### config.mk
export PLATFORM = asap7
export DESIGN_NAME = sys_mem_port
export DESIGN_NICKNAME = d
export VERILOG_FILES = /design/src/rtl/sys_mem_port.sv
export SDC_FILE = /design/constraint.sdc
export NUM_CORES = 1
export LEC_CHECK = 0
export ABC_AREA = 1
export BUFFER_PORTS_ARGS = -buffer_cell BUFx2_ASAP7_75t_R
export CORE_AREA = 0.5 0.5 17.5 17.7
export CORNER = WC
export CTS_CLUSTER_SIZE = 24
export DETAILED_ROUTE_END_ITERATION = 16
export DIE_AREA = 0 0 18 18.2
export HOLD_SLACK_MARGIN = 12.0
export RECOVER_POWER = 50
export REMOVE_ABC_BUFFERS = 1
export SLEW_MARGIN = 10
export SYNTH_ARGS = -nofsm -noshare
export SYNTH_HDL_FRONTEND = slang
export SYNTH_SLANG_ARGS = --single-unit
### constraint.sdc
# times in ps, capacitances in fF
create_clock -name clk -period 653 [get_ports clk]
set_input_delay 32.65 -clock clk [delete_from_list [all_inputs] [get_ports clk]]
set_output_delay 32.65 -clock clk [all_outputs]
set_load 1 [all_outputs]
### src/rtl/sys_mem_port.sv
// System-side memory port: runs one strobed read/write against a synchronous SRAM macro with a WAIT_CYCLES wait window.
// Optional out-of-range address error response is enabled by defining SYS_ERR_EN.
module sys_mem_port #(
    parameter int unsigned ADDR_W      = 32,
    parameter int unsigned DATA_W      = 32,
    parameter int unsigned WAIT_CYCLES = 2,
    parameter int unsigned MEM_WORDS   = 16384
) (
    input  logic              clk,
    input  logic              rst,
    input  logic              sys_strobe,
    input  logic              sys_rw,
    input  logic [ADDR_W-1:0] sys_addr,
    input  logic [DATA_W-1:0] sys_wdata,
    input  logic [3:0]        sys_be,
    output logic [DATA_W-1:0] sys_rdata,
    output logic              sys_ready,
    output logic              sys_busy,
    output logic              sys_err,
    output logic              mem_cs,
    output logic              mem_we,
    output logic [ADDR_W-3:0] mem_addr,
    output logic [DATA_W-1:0] mem_wdata,
    output logic [3:0]        mem_be,
    input  logic [DATA_W-1:0] mem_rdata
);

    typedef enum logic [1:0] {
        S_IDLE,
        S_SETUP,
        S_WAIT,
        S_CAPTURE
    } state_t;

    state_t            state, state_nxt;
    logic [3:0]        cnt;
    logic              armed;
    logic              rw_q;
    logic [ADDR_W-3:0] addr_q;
    logic [DATA_W-1:0] wdata_q;
    logic [3:0]        be_q;
    logic [DATA_W-1:0] rdata_q;
    logic              err_q;
    logic              err_hit;
    logic              accept;

    // Byte offset is never used: all accesses are word-aligned.
    logic unused_byte_offset;
    assign unused_byte_offset = ^sys_addr[1:0];

`ifdef SYS_ERR_EN
    localparam logic [ADDR_W-3:0] MEM_LIMIT = (ADDR_W-2)'(MEM_WORDS);

    assign err_hit = (sys_addr[ADDR_W-1:2] >= MEM_LIMIT);

    always_ff @(posedge clk or negedge rst) begin
        if (!rst) begin
            err_q <= 1'b0;
        end else if (accept) begin
            err_q <= err_hit;
        end
    end
`else
    logic [31:0] unused_mem_words;
    assign unused_mem_words = 32'(MEM_WORDS);
    assign err_hit = 1'b0;
    assign err_q   = 1'b0;
`endif

    // armed stays low for the first edge after reset release so a strobe coincident with release is dropped.
    assign accept = (state == S_IDLE) && armed && sys_strobe;

    always_ff @(posedge clk or negedge rst) begin
        if (!rst) begin
            state   <= S_IDLE;
            cnt     <= '0;
            armed   <= 1'b0;
            rw_q    <= 1'b0;
            addr_q  <= '0;
            wdata_q <= '0;
            be_q    <= '0;
            rdata_q <= '0;
        end else begin
            state <= state_nxt;
            armed <= 1'b1;
            if (accept) begin
                rw_q    <= sys_rw;
                addr_q  <= sys_addr[ADDR_W-1:2];
                wdata_q <= sys_wdata;
                be_q    <= sys_be;
            end
            if (state == S_SETUP) begin
                cnt <= 4'(WAIT_CYCLES);
            end else if (state == S_WAIT) begin
                cnt <= cnt - 4'd1;
            end
            if ((state == S_CAPTURE) && rw_q && !err_q) begin
                rdata_q <= mem_rdata;
            end
        end
    end

    always_comb begin
        state_nxt = state;
        case (state)
            S_IDLE: begin
                if (accept) begin
                    state_nxt = err_hit ? S_CAPTURE : S_SETUP;
                end
            end
            S_SETUP: begin
                state_nxt = (WAIT_CYCLES == 0) ? S_CAPTURE : S_WAIT;
            end
            S_WAIT: begin
                if (cnt == 4'd1) begin
                    state_nxt = S_CAPTURE;
                end
            end
            S_CAPTURE: begin
                state_nxt = S_IDLE;
            end
            default: begin
                state_nxt = S_IDLE;
            end
        endcase
    end

    always_comb begin
        mem_cs    = (state != S_IDLE) && !err_q;
        mem_we    = ((state == S_SETUP) || (state == S_WAIT)) && !rw_q;
        mem_addr  = '0;
        mem_wdata = '0;
        mem_be    = '0;
        if (mem_cs) begin
            mem_addr  = addr_q;
            mem_wdata = wdata_q;
            mem_be    = be_q;
        end
    end

    assign sys_ready = (state == S_CAPTURE);
    assign sys_err   = (state == S_CAPTURE) && err_q;
    assign sys_busy  = (state != S_IDLE);
    assign sys_rdata = rdata_q;

endmodule
### asap7_excerpts/config.mk
# Some lines of asap7/config.mk
# The design's config.mk overrides what is set with ?=.
export DONT_USE_CELLS          = *x1p*_ASAP7* *xp*_ASAP7*
export DONT_USE_CELLS          += SDF* ICG*
export IO_PLACER_H             ?= M4
export IO_PLACER_V             ?= M5
export PLACE_DENSITY ?= 0.60
export MIN_ROUTING_LAYER       ?= M2
export MIN_CLK_ROUTING_LAYER   ?= M4
export MAX_ROUTING_LAYER       ?= M7
### asap7_excerpts/tech.lef
# Some lines of asap7/lef/asap7_tech_1x_201209.lef
LAYER M2
  TYPE ROUTING ;
  DIRECTION HORIZONTAL ;
  WIDTH 0.018 ;
  PITCH 0.045 0.036 ;
END M2
LAYER M3
  TYPE ROUTING ;
  DIRECTION VERTICAL ;
  PITCH 0.036 ;
  WIDTH 0.018 ;
END M3
LAYER M4
  TYPE ROUTING ;
  DIRECTION HORIZONTAL ;
  PITCH 0.048 ;
  WIDTH 0.024 ;
END M4
LAYER M5
  TYPE ROUTING ;
  DIRECTION VERTICAL ;
  PITCH 0.048 ;
  WIDTH 0.024 ;
END M5
LAYER M6
  TYPE ROUTING ;
  DIRECTION HORIZONTAL ;
  PITCH 0.064 ;
  WIDTH 0.032 ;
END M6
LAYER M7
  TYPE ROUTING ;
  DIRECTION VERTICAL ;
  PITCH 0.064 ;
  WIDTH 0.032 ;
  TYPE ROUTING ;
  DIRECTION VERTICAL ;
END M7
# Some lines of asap7/lef/asap7sc7p5t_28_R_1x_220121a.lef
SITE asap7sc7p5t
  CLASS CORE ;
  SIZE 0.054 BY 0.270 ;
END asap7sc7p5t
### asap7_excerpts/setRC.tcl
# Some lines of asap7/setRC.tcl
# kohm/um and fF/um, for estimates until the routed wires are extracted.
set_layer_rc -layer M2 -resistance 4.62311E-02 -capacitance 1.84542E-01
set_layer_rc -layer M3 -resistance 3.63251E-02 -capacitance 1.53955E-01
set_layer_rc -layer M4 -resistance 2.03083E-02 -capacitance 1.89434E-01
set_layer_rc -layer M5 -resistance 1.93005E-02 -capacitance 1.71593E-01
set_layer_rc -layer M6 -resistance 1.18619E-02 -capacitance 1.76146E-01
set_layer_rc -layer M7 -resistance 1.25311E-02 -capacitance 1.47030E-01
set_wire_rc -signal -resistance 3.23151E-02 -capacitance 1.73323E-01
set_wire_rc -clock -resistance 5.13971E-02 -capacitance 1.44549E-01
### asap7_excerpts/cells.lib
/* Parts of the Liberty data used for synthesis and timing (excerpt, values as in the source).
   Cells: for some kinds of gate, the type with the most total area after synthesis of run 1. Some
   cells of the worst setup path after layout of run 1 are included. Delay tables are given for some
   arcs of that path, cut to the rows and columns near its slews and loads. The other tables are
   samples, cut to their first index points. All files have the units and conditions of the first.
   Other cells, attributes and tables are omitted. */
/* asap7/lib/NLDM/asap7sc7p5t_INVBUF_RVT_SS_nldm_220122.lib.gz */
library (asap7sc7p5t_INVBUF_RVT_SS_nldm_211120) {
  delay_model : table_lookup;
  capacitive_load_unit (1,ff);
  leakage_power_unit : "1pW";
  time_unit : "1ps";
  voltage_unit : "1V";
  nom_temperature : 100;
  nom_voltage : 0.63;
  operating_conditions (PVT_0P63V_100C) {
    process : 1;
    temperature : 100;
    voltage : 0.63;
  }
  lu_table_template (delay_template_7x7_x1) {
    variable_1 : input_net_transition;
    variable_2 : total_output_net_capacitance;
  }
  cell (BUFx2_ASAP7_75t_R) {
    area : 0.0729;
    pin (Y) {
      direction : output;
      function : "A";
      max_capacitance : 92.16;
      timing () {
        related_pin : "A";
        timing_sense : positive_unate;
        timing_type : combinational;
        cell_rise (delay_template_7x7_x1) {
          index_1 ("20, 40, 80, 160, 320");
          index_2 ("1.44, 2.88, 5.76, 11.52, 23.04, 46.08");
          values ( \
            "29.897, 35.1704, 44.8399, 63.53, 100.531, 174.337", \
            "36.702, 41.9959, 51.6744, 70.2806, 107.291, 181.112", \
            "46.8935, 52.3365, 62.1418, 80.8792, 117.768, 191.583", \
            "60.9308, 66.7068, 76.5867, 95.437, 132.318, 205.994", \
            "79.8397, 86.3696, 96.8407, 115.442, 152.355, 226.391" \
          );
        }
      }
    }
    pin (A) {
      direction : input;
      capacitance : 0.5065;
    }
  }
  cell (INVx1_ASAP7_75t_R) {
    area : 0.04374;
    leakage_power () {
      value : 707.158;
    }
    pin (Y) {
      direction : output;
      function : "!A";
      max_capacitance : 46.08;
    }
    pin (A) {
      direction : input;
      capacitance : 0.578766;
    }
  }
}
/* asap7/lib/NLDM/asap7sc7p5t_OA_RVT_SS_nldm_211120.lib.gz */
library (asap7sc7p5t_OA_RVT_SS_nldm_211120) {
  cell (OAI21x1_ASAP7_75t_R) {
    area : 0.11664;
    leakage_power () {
      value : 1909.21;
    }
    pin (Y) {
      direction : output;
      function : "(!A1 * !A2) + (!B)";
      max_capacitance : 46.08;
    }
    pin (A1) {
      direction : input;
      capacitance : 1.02824;
    }
    pin (A2) {
      direction : input;
      capacitance : 0.874367;
    }
    pin (B) {
      direction : input;
      capacitance : 1.16756;
    }
  }
}
/* asap7/lib/NLDM/asap7sc7p5t_SEQ_RVT_SS_nldm_220123.lib */
library (asap7sc7p5t_SEQ_RVT_SS_nldm_220123) {
  lu_table_template (delay_template_7x7) {
    variable_1 : input_net_transition;
    variable_2 : total_output_net_capacitance;
  }
  power_lut_template (passive_power_template_7x1) {
    variable_1 : input_transition_time;
  }
  cell (DFFASRHQNx1_ASAP7_75t_R) {
    area : 0.37908;
    leakage_power () {
      value : 4004.39;
    }
    pin (QN) {
      direction : output;
      function : "IQN";
      max_capacitance : 46.08;
      timing () {
        related_pin : "CLK";
        timing_sense : non_unate;
        timing_type : rising_edge;
        cell_fall (delay_template_7x7) {
          index_1 ("40, 80");
          index_2 ("2.88, 5.76, 11.52");
          values ( \
            "116.347, 136.878, 169.595", \
            "127.4, 147.952, 180.674" \
          );
        }
      }
    }
    pin (CLK) {
      direction : input;
      capacitance : 0.433982;
      internal_power () {
        when : "(!D * !RESETN * !SETN * !QN)";
        rise_power (passive_power_template_7x1) {
          index_1 ("5, 10, 20");
          values ( \
            "0.212268, 0.210696, 0.208206" \
          );
        }
      }
    }
    pin (D) {
      direction : input;
      capacitance : 0.527811;
    }
    pin (RESETN) {
      direction : input;
      capacitance : 0.704025;
    }
    pin (SETN) {
      direction : input;
      capacitance : 1.02641;
    }
    ff (IQN,IQNN) {
      clear : "!SETN";
      clocked_on : "CLK";
      next_state : "!D";
      preset : "!RESETN";
    }
  }
}
/* asap7/lib/NLDM/asap7sc7p5t_SIMPLE_RVT_SS_nldm_211120.lib.gz */
library (asap7sc7p5t_SIMPLE_RVT_SS_nldm_211120) {
  lu_table_template (delay_template_7x7_x1) {
    variable_1 : input_net_transition;
    variable_2 : total_output_net_capacitance;
  }
  cell (AND2x2_ASAP7_75t_R) {
    area : 0.08748;
    leakage_power () {
      value : 2258.46;
    }
    pin (Y) {
      direction : output;
      function : "(A * B)";
      max_capacitance : 92.16;
    }
    pin (A) {
      direction : input;
      capacitance : 0.447496;
    }
    pin (B) {
      direction : input;
      capacitance : 0.490388;
    }
  }
  cell (NAND3x1_ASAP7_75t_R) {
    area : 0.16038;
    leakage_power () {
      value : 1108.92;
    }
    pin (Y) {
      direction : output;
      function : "(!A) + (!B) + (!C)";
      max_capacitance : 46.08;
    }
    pin (A) {
      direction : input;
      capacitance : 1.2053;
    }
    pin (B) {
      direction : input;
      capacitance : 1.17111;
    }
    pin (C) {
      direction : input;
      capacitance : 1.11928;
    }
  }
  cell (NOR2x2_ASAP7_75t_R) {
    area : 0.1458;
    pin (Y) {
      direction : output;
      function : "(!A * !B)";
      max_capacitance : 92.16;
      timing () {
        related_pin : "A";
        timing_sense : negative_unate;
        timing_type : combinational;
        cell_rise (delay_template_7x7_x1) {
          index_1 ("80, 160, 320");
          index_2 ("1.44, 2.88");
          values ( \
            "26.4577, 33.5723", \
            "30.943, 40.4362", \
            "34.2007, 47.1207" \
          );
        }
      }
    }
    pin (A) {
      direction : input;
      capacitance : 1.81013;
    }
    pin (B) {
      direction : input;
      capacitance : 1.92722;
    }
  }
}
## The excerpt's cells in the synthesized netlist of run 1

Cells by type:

| library cell | number | area (um^2) |
|---|---|---|
| DFFASRHQNx1 | 106 | 40.182 |
| OAI21x1 | 171 | 19.945 |
| INVx1 | 174 | 7.611 |
| AND2x2 | 71 | 6.211 |
| NAND3x1 | 35 | 5.613 |
| BUFx2 | 28 | 2.041 |
| NOR2x2 | 1 | 0.146 |
| other types (12) | 29 | 3.149 |
| total | 615 | 84.899 |

## Slew, load and delay along the final worst setup path of run 1

Loads are pin plus wire capacitance. Wire resistance can move a delay away from a plain table lookup.

- Path kind: reg2out
- Clock arrival at the launching flip-flop: 98.0 ps

Arc by arc:

| library cell | arc | transitions | input wire delay (ps) | slew at the input (ps) | fanout | output load (fF) | arc delay (ps) | arrival at the output (ps) |
|---|---|---|---|---|---|---|---|---|
| DFFASRHQNx1 | CLK->QN | rise->fall | 0.0 | 47.8 | 7 | 8.58 | 154.7 | 252.8 |
| NOR2x2 | A->Y | fall->rise | 0.4 | 118.0 | 2 | 1.15 | 26.9 | 280.1 |
| BUFx2 | A->Y | rise->rise | 0.1 | 34.8 | 33 | 45.32 | 163.7 | 443.8 |
| BUFx2 | A->Y | rise->rise | 27.8 | 365.2 | 1 | 1.07 | 83.4 | 555.1 |

- Data arrival time: 555.1 ps
- Required time: 620.3 ps
- Slack: 65.2 ps

==> metrics.log, run 1 <==
INFO  metric drc = 0
INFO  metric detail_route.wl_per_cell = 1.425 µm
INFO  metric clock_tree.htree_level_count = 3
INFO  metric total_power = 834.6 µW
INFO  metric finish.instance_area = 127.6 µm²
INFO  metric kind_of_cell_adding_the_most_delay_to_the_critical_path = buffers and inverters
INFO  metric grt_setup_unrepaired = false
INFO  metric grt_first_pass_wirelength = 2997 µm
INFO  metric timing.critical_path.to_type = output pin
INFO  metric worst_slew_margin_rel = -46.36%
INFO  metric crit_path_frequent_cell = BUFx2
INFO  metric netlist_instances = 615
INFO  metric setup_viol_count_final = 0
INFO  metric first_global_vias = 6715
INFO  metric post_synth_design_cell_area = 84.90 µm²
INFO  metric numClockSinks = 106
INFO  metric post_route_cells_drive_above_1_share = 48.86%
INFO  metric postLayoutCoreUtil = 44.25%
INFO  metric port-buffer-count = 203
INFO  metric r2r_end = addr_q[3]
INFO  metric final_min_period_over_clock_period = 90.01%
INFO  metric start_kind = register
INFO  metric violations_in_the_final_reports = slew limit
INFO  metric fmax = 1701 MHz
INFO  metric critical-path-max-stage-delay = 164 ps
INFO  metric wirelength = 1862 µm
INFO  metric synth_top_cell_by_area = DFFASRHQNx1
INFO  metric postCtsSetupRepairBufs = 0
INFO  metric whs_path_depth = 5
INFO  metric x_dimension_of_the_die = 18 µm
INFO  metric power-per-cell-area = 6539 nW/µm²
INFO  metric worstPathBufferInverterCount = 2
INFO  metric synth.ff_latch_count = 106
INFO  metric cts.root.buffer_cell = BUFx4
INFO  metric finClkSkew = 7.321 ps
INFO  metric run_status = complete, but fails checks
INFO  metric crit_path_top_delay_cell = BUFx2
INFO  metric core-area = 288.4 µm²
INFO  metric numCtsBuffers = 9
INFO  metric area_growth_syn_to_layout = 50.34%
INFO  metric hold_violations = 0
INFO  metric n_antenna_cell = 0
INFO  metric gpl.final_weighted_congestion = 0.5388
INFO  metric cts-root-to-sink-buffers = 2
INFO  metric cts_tree = built
INFO  metric worstMarginPinSlew = 468.4 ps
INFO  metric irDropWorstVdd = 2.351 mV
INFO  metric min_from = mem_rdata[18]
INFO  metric finalCriticalPeriod = 587.8 ps
INFO  metric worstSkewPairLatency = 98 ps
INFO  metric critical_path_peak_fanout = 33
INFO  metric whs_endpoint = sys_rdata[18]
INFO  metric final_net_count = 1280
INFO  metric postPlaceCellArea = 105.5 µm²
INFO  metric synth.top_cell.area_share = 47.33%
INFO  metric detailroute.via_count = 7048
INFO  metric floorplan.initialDensity = 29.44%
INFO  metric postCtsHoldBufs = 209
INFO  metric worstPathArrival = 555 ps
INFO  metric cts.clk_slew.worst_paths = 48 ps
INFO  metric critical_path.cell_chain = NOR2x2 > BUFx2 > BUFx2
INFO  metric postRouteAntennaNets = 0
INFO  metric vias_per_cell = 5.393
INFO  metric r2r_setup_slack = 122 ps
INFO  metric fp.dieArea = 327.6 µm²
INFO  metric detailedPlacementHpwl = 1219 µm
INFO  metric synthTopCellsByArea = DFFASRHQNx1, OAI21x1, INVx1, AND2x2, NAND3x1
INFO  metric worst_r2r_path_depth = 5
INFO  metric overflow = 0
INFO  metric hold_path.class = in -> reg
INFO  metric maxSlewViolCount = 100
INFO  metric global_route.usage.total = 7.039%
INFO  metric drv.max_cap_violation_count = 0
INFO  metric yosysSeqAreaShare = 47.33%
INFO  metric drt-pass1-iter-count = 4
INFO  metric netlist-cell-type-count = 19
INFO  metric pin_count_of_the_biggest_net_entering_global_routing = 73
INFO  metric drt_iter0_markers = 62
INFO  metric num_io_pins = 207
INFO  metric fp-row-count = 63
INFO  metric timing.rr.start = state[1]
INFO  metric synth_area_per_cell = 0.1380 µm²
INFO  metric static-leakage-power = 1.225 µW
INFO  metric crit_cells = 3
INFO  metric worstSetupPathType = reg -> out
INFO  metric synth_warnings = 1
INFO  metric cp_data_required_time = 620 ps
INFO  metric die_h = 18.20 µm
-- cell families after synthesis --
| group | count (synthesis) | share of synthesized area, % |
|---|---|---|
| xor gates and xnor gates | 1 | 0.1889 |
| and+or+nand+nor | 117 | 15.27 |
| AOI/OAI and AO/OA | 174 | 23.89 |
| DFF | 106 | 47.33 |
| buffers and inverters | 215 | 13.22 |
| other | 2 | 0.1030 |
-- metrics by stage --
stage | hold slack, ps | TNS (ps) | instances | setup WS (ps)
finish | 20.24 | 0 | 1307 | 65.21
global route | 12.19 | 0 | 1307 | 47.10
CTS | -38.61 | 0 | 1244 | 90.54
detailed placement | 64.59 | 0 | 1019 | 201.4
global placement | 64.23 | 0 | 1019 | 201.2
floorplan | 4.402 | -21178 | 680 | -307.2
-- layer usage --
layer  vias to the layer above  global-route usage, %  wire (µm)
M3                         330                  15.04        980
M7                           -                      0          0
M1                        2854                      -          -
M2                        3708                  14.51        661
M5                           0                  3.027        107
M4                         156                  1.778        111
M6                           0                      0          0
-- layout by cell type, fill, tap and decap left out, drive strengths merged --
cell type and count:
BUF 499, INV 176, OAI21 171, TIEHI 107, DFFASRHQN 106, AND2 71, NAND3 35, NAND2 8
NOR2 3, AOI21 2, XOR2 1, OA21 1, TIELO 1
-- flip-flops by register name (all words and copies together), names as in the netlist --
name / flops
rw_q: 1
cnt: 4
wdata_q: 32
addr_q: 30
state: 2
sys_rdata: 32
armed: 1
be_q: 4
-- synthesized netlist by cell type --
cell / n
INVx1: 174
OAI21x1: 171
DFFASRHQNx1: 106
AND2x2: 71
NAND3x1: 35
BUFx2: 28
BUFx3: 9
NAND2x1: 6
AOI21x1: 2
BUFx12f: 2
NAND2x2: 2
NOR2x1: 2
BUFx4f: 1
BUFx6f: 1
NOR2x2: 1
OA21x2: 1
TIEHIx1: 1
TIELOx1: 1
XOR2x2: 1
-- layout make-up --
type	count	area (µm²)
Clock buffer	14	1.881
Clock inverter	2	0.1604
Fill cell	1482	160.8
Inverter	174	7.625
Multi-Input combinational cell	292	33.34
Sequential cell	106	40.18
Tap cell	126	3.674
Tie cell	108	4.724
Timing Repair Buffer	485	36.04
-- worst max path at each step --
stage,endpoint,start,slack [ps]
after floorplan,state[0],state[1],-307
after global placement,wdata_q[17],state[1],201
after detailed placement,addr_q[3],state[1],201
after CTS,mem_addr[15],state[1],91
after global routing,sys_ready,state[1],47
final,sys_ready,state[1],65
-- power breakdown --
group / total, µW / internal [µW] / leakage, µW / switching [µW]
clock network: 93.8 / 43.7 / 0.0367 / 50.0
registers: 294 / 256 / 0.249 / 37.9
logic: 446 / 203 / 0.939 / 243
total: 835 / 503 / 1.23 / 331
-- worst reg2reg max path: stages (launching register included) --
cell         delay [ps]
DFFASRHQNx1         155
NAND2x2              50
INVx1                23
NAND2x1             141
BUFx5               116
OAI21x1              42
Note: power is estimated with default switching activity, not from simulation.
==> run 2: changes to the inputs <==
Clock period 653 ps to 510 ps, I/O delays scaled along.
==> metrics.log, run 2 (same netlist as run 1, synthesis figures left out) <==
INFO  metric violations_in_the_final_reports = slew limit
INFO  metric num_io_pins = 207 (unchanged)
INFO  metric cts.clk_slew.worst_paths = 49 ps (about the same)
INFO  metric worstSkewPairLatency = 97 ps (about the same)
INFO  metric die_h = 18.20 µm (unchanged)
INFO  metric global_route.usage.total = 7.089% (+0.049 points)
INFO  metric gpl.final_weighted_congestion = 0.5410 (+0.41%)
INFO  metric critical_path_peak_fanout = 33 (unchanged)
INFO  metric start_kind = register
INFO  metric layout.cells.most_common = BUFx2
INFO  metric setup_viol_count_final = 0 (unchanged)
INFO  metric post-route-worst-setup-slack = 21.63 ps (-43.58 ps)
INFO  metric run_status = complete, but fails checks
INFO  metric grt_setup_unrepaired = false
INFO  metric worstMarginPinSlew = 403.9 ps (-64.50 ps)
INFO  metric globalRoutem3Util = 15.35% (+0.31 points)
INFO  metric worst_slew_margin_rel = -26.20% (+20 points)
INFO  metric static-leakage-power = 1.286 µW (+4.9%)
INFO  metric timing.critical_path.to_type = output pin
INFO  metric drt-pass1-iter-count = 3 (-1)
INFO  metric finClkSkew = 6.915 ps (-0.4060 ps)
INFO  metric finalNonFillerCells = 1353 (+3.5%)
INFO  metric cts.root.buffer_cell = BUFx4
INFO  metric detailroute.via_count = 7324 (+3.9%)
INFO  metric numCtsBuffers = 9 (unchanged)
INFO  metric final_min_period_over_clock_period = 95.76%
INFO  metric wirelength = 1941 µm (+4.2%)
INFO  metric x_dimension_of_the_die = 18 µm (unchanged)
INFO  metric floorplan.initialDensity = 29.44% (unchanged)
INFO  metric grt.m2_usage = 14.75% (+0.24 points)
INFO  metric fp.dieArea = 327.6 µm² (unchanged)
INFO  metric cts-root-to-sink-buffers = 2 (unchanged)
INFO  metric layout_common_cells = BUFx2, INVx1, OAI21x1, TIEHIx1, DFFASRHQNx1
INFO  metric detail_route.wl_per_cell = 1.435 µm (+0.70%)
INFO  metric drt_iter0_markers = 97 (+56%)
INFO  metric setup.worst_path.start = state[1]
INFO  metric pin_count_of_the_biggest_net_entering_global_routing = 59 (-19%)
INFO  metric total_power = 1071 µW (+28%)
INFO  metric placed_cells = 1023 (+0.39%)
INFO  metric hold_violations = 0 (unchanged)
INFO  metric groute.layer.m4.usage = 1.718% (-0.060 points)
INFO  metric cts_tree = built
INFO  metric finish.instance_area = 130.7 µm² (+2.4%)
INFO  metric fp-row-count = 63 (unchanged)
INFO  metric maxSlewViolCount = 91 (-9.0%)
INFO  metric detailedPlacementHpwl = 1267 µm (+3.9%)
INFO  metric grt_first_pass_wirelength = 3017 µm (+0.67%)
INFO  metric overflow = 0 (unchanged)
INFO  metric hold_path.class = in -> reg
INFO  metric irDropWorstVdd = 2.817 mV (+20%)
INFO  metric cp_data_required_time = 485 ps (-136 ps)
INFO  metric n_antenna_cell = 0 (unchanged)
INFO  metric finalCriticalPeriod = 488.4 ps
INFO  metric port-buffer-count = 203 (unchanged)
INFO  metric final_net_count = 1327 (+3.7%)
INFO  metric min_from = sys_be[0]
INFO  metric worstSetupPathType = reg -> out
INFO  metric first_global_vias = 6753 (+0.57%)
INFO  metric clock_tree.htree_level_count = 3 (unchanged)
INFO  metric fmax = 2048 MHz
INFO  metric post_route_cells_drive_above_1_share = 50.86% (+2.0 points)
INFO  metric drc = 0 (unchanged)
INFO  metric postRouteAntennaNets = 0 (unchanged)
INFO  metric core-area = 288.4 µm² (unchanged)
INFO  metric power-per-cell-area = 8196 nW/µm² (+25%)
INFO  metric numClockSinks = 106 (unchanged)
INFO  metric worstPathArrival = 463 ps (-92 ps)
INFO  metric timing.rr.start = state[0]
INFO  metric postPlaceCellArea = 106.0 µm² (+0.39%)
INFO  metric placement.setup.worst_slack = 90.48 ps (-111.0 ps)
INFO  metric drv.max_cap_violation_count = 0 (unchanged)
INFO  metric busiest_layer = M3
INFO  metric vias_per_cell = 5.413 (+0.38%)
INFO  metric area_growth_syn_to_layout = 53.96%
run 2: cell count changes in the layout (fill, tap and decap cells not counted):
cell / previous run / this run
BUFx10: 3 / 1
NAND2x2: 1 / 2
BUFx3: 1 / 3
BUFx5: 3 / 1
BUFx6f: 2 / 6
NAND2x1: 7 / 6
BUFx24: 1 / 0
INVx5: 0 / 1
BUFx4: 10 / 11
BUFx2: 477 / 520
run 2: routing by layer:
layer  part of all wire, %  wire length (µm)  vias up
M3                      53              1034      345
M4                     5.7               111      161
M2                      35               684     3871
M7                       0                 0        -
M6                       0                 0        0
M1                       -                 -     2947
M5                     5.7               111        0
run 2: metrics by stage:
stage          TNS [ps]  utilization [%]  hold WS, ps
5_1_grt               0            45.32        11.45
3_5_place_dp          0            36.74        57.48
4_1_cts               0            42.76       -43.86
6_report              0            45.32        16.56
2_1_floorplan    -42235                -       -2.748
3_3_place_gp          0            36.74        56.96
run 2: power by group:
| group | internal [µW] | switching [µW] |
|---|---|---|
| Clock | 44.3 | 65.1 |
| Sequential | 328 | 45.5 |
| Combinational | 268 | 320 |
| Total | 640 | 430 |
run 2: worst max-delay path: stages, from the launching register on:
cell	delay (ps)
DFFASRHQNx1	123
BUFx6f	43
NOR2x2	16
BUFx4	99
BUFx2	64
run 2: area by class of cell:
cell class	instances	area [µm²]
Clock inverter	3	0.2624
Sequential cell	106	40.18
Tie cell	108	4.724
Multi-Input combinational cell	292	33.40
Clock buffer	12	1.473
Inverter	174	7.625
Fill cell	1533	157.7
Timing Repair Buffer	532	39.37
Tap cell	126	3.674
run 2: final timing paths:
check	end	slack, ps	cells after the start
max	sys_ready	22	4
min	be_q[0]	17	6
max reg2reg	addr_q[3]	42	7
min reg2reg	sys_rdata[30]	80	1
max in group asynchronous	wdata_q[25]	287	5
min in group asynchronous	addr_q[12]	39	5
run 2: what timing repair did:
item,4_1_cts,5_1_grt
setup buffers,2,1
hold buffers,211,101
gates cloned,0,0
resized for setup,1,1
setup endpoints to repair,59,64
hold endpoints to repair,154,94
==> run 3: changes to the inputs <==
Settings changed: CORE_AREA 0.5 0.5 17.5 17.7 to 0.5 0.5 20.8 14.9, DIE_AREA 0 0 18 18.2 to 0 0 21.3 15.4, REMOVE_ABC_BUFFERS 1 to not set.
==> metrics.log, run 3 (same netlist as run 1, synthesis figures left out) <==
INFO  metric r2r_setup_slack = 45 ps (+3 ps)
INFO  metric gpl.final_weighted_congestion = 0.5270 (-2.6%)
INFO  metric hold_violations = 0 (unchanged)
INFO  metric timing.rr.start = state[1]
INFO  metric fp.dieArea = 328.0 µm² (+0.13%)
INFO  metric critical_path.cell_chain = BUFx2 > NOR2x2 > BUFx5 > BUFx2
INFO  metric setup_viol_count_final = 0 (unchanged)
INFO  metric cts.root.buffer_cell = BUFx4
INFO  metric pin_count_of_the_biggest_net_entering_global_routing = 60 (+1.7%)
INFO  metric worstSetupPathType = reg -> out
INFO  metric violations_in_the_final_reports = slew limit
INFO  metric finalCriticalPeriod = 485.8 ps (-2.615 ps)
INFO  metric floorplan.initialDensity = 29.30% (-0.14 points)
INFO  metric drc = 0 (unchanged)
INFO  metric n_antenna_cell = 0 (unchanged)
INFO  metric grt_first_pass_wirelength = 3156 µm (+4.6%)
INFO  metric finClkSkew = 7.803 ps (+0.8877 ps)
INFO  metric final_min_period_over_clock_period = 95.25% (-0.51 points)
INFO  metric totalNegativeSetupSlack = 0 ps (unchanged)
INFO  metric fmax = 2059 MHz (+0.54%)
INFO  metric drv.max_cap_violation_count = 0 (unchanged)
INFO  metric hold_path.class = in -> reg
INFO  metric crit_path_frequent_cell = BUFx2
INFO  metric drt_iter0_markers = 144 (+48%)
INFO  metric final_net_count = 1374 (+3.5%)
INFO  metric placed_cells = 1004 (-1.9%)
INFO  metric cts.clk_slew.worst_paths = 47 ps (about the same)
INFO  metric kind_of_cell_adding_the_most_delay_to_the_critical_path = buffers and inverters
INFO  metric cts-root-to-sink-buffers = 2 (unchanged)
INFO  metric core-area = 289.8 µm² (+0.47%)
INFO  metric area_growth_syn_to_layout = 57.20%
INFO  metric die_h = 15.40 µm (-15%)
INFO  metric detail_route.wl_per_cell = 1.450 µm (+1.1%)
INFO  metric x_dimension_of_the_die = 21.30 µm (+18%)
INFO  metric cts_tree = built
INFO  metric irDropWorstVdd = 2.713 mV (-3.7%)
INFO  metric layout_common_cells = BUFx2, INVx1, OAI21x1, TIEHIx1, DFFASRHQNx1
INFO  metric power-per-cell-area = 8354 nW/µm² (+1.9%)
INFO  metric layout.cells.most_common = BUFx2
INFO  metric port-buffer-count = 203 (unchanged)
INFO  metric min_from = sys_wdata[11]
INFO  metric postRouteAntennaNets = 0 (unchanged)
INFO  metric start_kind = register
INFO  metric wirelength = 2003 µm (+3.2%)
INFO  metric vias_per_cell = 5.430 (+0.31%)
INFO  metric worst_r2r_path_depth = 6 (-1)
INFO  metric whs_endpoint = wdata_q[11]
INFO  metric worstPathArrival = 460 ps (-3 ps)
INFO  metric timing.critical_path.to_type = output pin
INFO  metric numClockSinks = 106 (unchanged)
INFO  metric static-leakage-power = 1.334 µW (+3.8%)
INFO  metric worstPathBufferInverterCount = 3 (unchanged)
INFO  metric crit_path_top_delay_cell = DFFASRHQNx1
INFO  metric overflow = 0 (unchanged)
INFO  metric r2r_end = addr_q[27]
INFO  metric total_power = 1115 µW (+4.1%)
INFO  metric finalNonFillerCells = 1381 (+2.1%)
INFO  metric maxSlewViolCount = 58 (-36%)
INFO  metric drt-pass1-iter-count = 3 (unchanged)
INFO  metric num_io_pins = 207 (unchanged)
INFO  metric first_global_vias = 6969 (+3.2%)
INFO  metric post_route_cells_drive_above_1_share = 52.71% (+1.9 points)
INFO  metric critical-path-max-stage-delay = 113 ps (-10 ps)
INFO  metric clock_tree.htree_level_count = 3 (unchanged)
INFO  metric critical_path_peak_fanout = 33 (unchanged)
INFO  metric global_route.usage.total = 7.285% (+0.20 points)
INFO  metric run_status = complete, but fails checks
INFO  metric detailroute.via_count = 7499 (+2.4%)
INFO  metric worst_slew_margin_rel = -27.68% (-1.5 points)
INFO  metric grt_setup_unrepaired = false
INFO  metric detailedPlacementHpwl = 1271 µm (+0.28%)
INFO  metric worstMarginPinSlew = 408.6 ps (+4.721 ps)
INFO  metric fp-row-count = 53 (-16%)
INFO  metric worstSkewPairLatency = 100 ps (+2 ps)
INFO  metric whs_path_depth = 6 (unchanged)
INFO  metric cp_data_required_time = 485 ps (about the same)
INFO  metric numCtsBuffers = 9 (unchanged)
-- run 3: area by class of cell --
cell class                 count  area (µm²)
tap                          106       3.091
sequential                   106       40.18
timing repair buffer         579       42.65
multi-input combinational    292       33.40
clock buffer                  13       1.545
inverter                     174       7.625
fill                        1544       156.3
tie                          108       4.724
clock inverter                 3      0.2479
-- run 3: stage by stage --
step | worst slack, ps | hold WS, ps | utilization [%] | cell area, µm²
floorplan | 168.7 | -2.748 | - | 89.54
global placement | 92.28 | 57.18 | 36.40 | 105.5
detailed placement | 93.41 | 57.32 | 36.40 | 105.5
CTS | 15.06 | -59.58 | 42.27 | 122.5
global route | 2.121 | 12.40 | 46.06 | 133.5
finish | 24.25 | 18.91 | 46.06 | 133.5
-- run 3: repair_timing --
item | CTS | global route
setup buffers | 1 | 0
endpoints found under the hold margin | 156 | 109
gates cloned | 0 | 0
hold buffers | 208 | 152
setup endpoints to repair | 68 | 33
resized for setup | 0 | 2
-- run 3: report_power, final --
group,internal (µW),switching (µW)
combinational,300,330
clock,45.4,63.9
sequential,328,45.6
total,674,440
-- run 3: worst max-delay path by stage --
stage	startpoint	to	slack, ps	cells past startpoint
after CTS	state[1]	mem_wdata[3]	15	4
after global routing	state[1]	mem_addr[6]	2	4
final	state[1]	sys_ready	24	4
after detailed placement	state[0]	mem_addr[4]	93	4
after global placement	state[0]	mem_be[2]	92	4
after floorplan	state[1]	rw_q	169	6
-- run 3: worst register-to-register path: stages, from the launching register on --
cell	delay (ps)
DFFASRHQNx1	113
NAND2x2	40
INVx1	27
NAND2x2	52
BUFx2	142
OAI21x1	46
BUFx2	40
-- run 3: routing by layer --
| metal | wire (µm) | track usage (%) | vias to the layer above |
|---|---|---|---|
| M1 | - | - | 3042 |
| M2 | 768 | 16.29 | 4006 |
| M3 | 1005 | 14.20 | 310 |
| M4 | 148 | 3.210 | 141 |
| M5 | 81 | 2.117 | 0 |
| M6 | 0 | 0 | 0 |
| M7 | 0 | 0 | - |
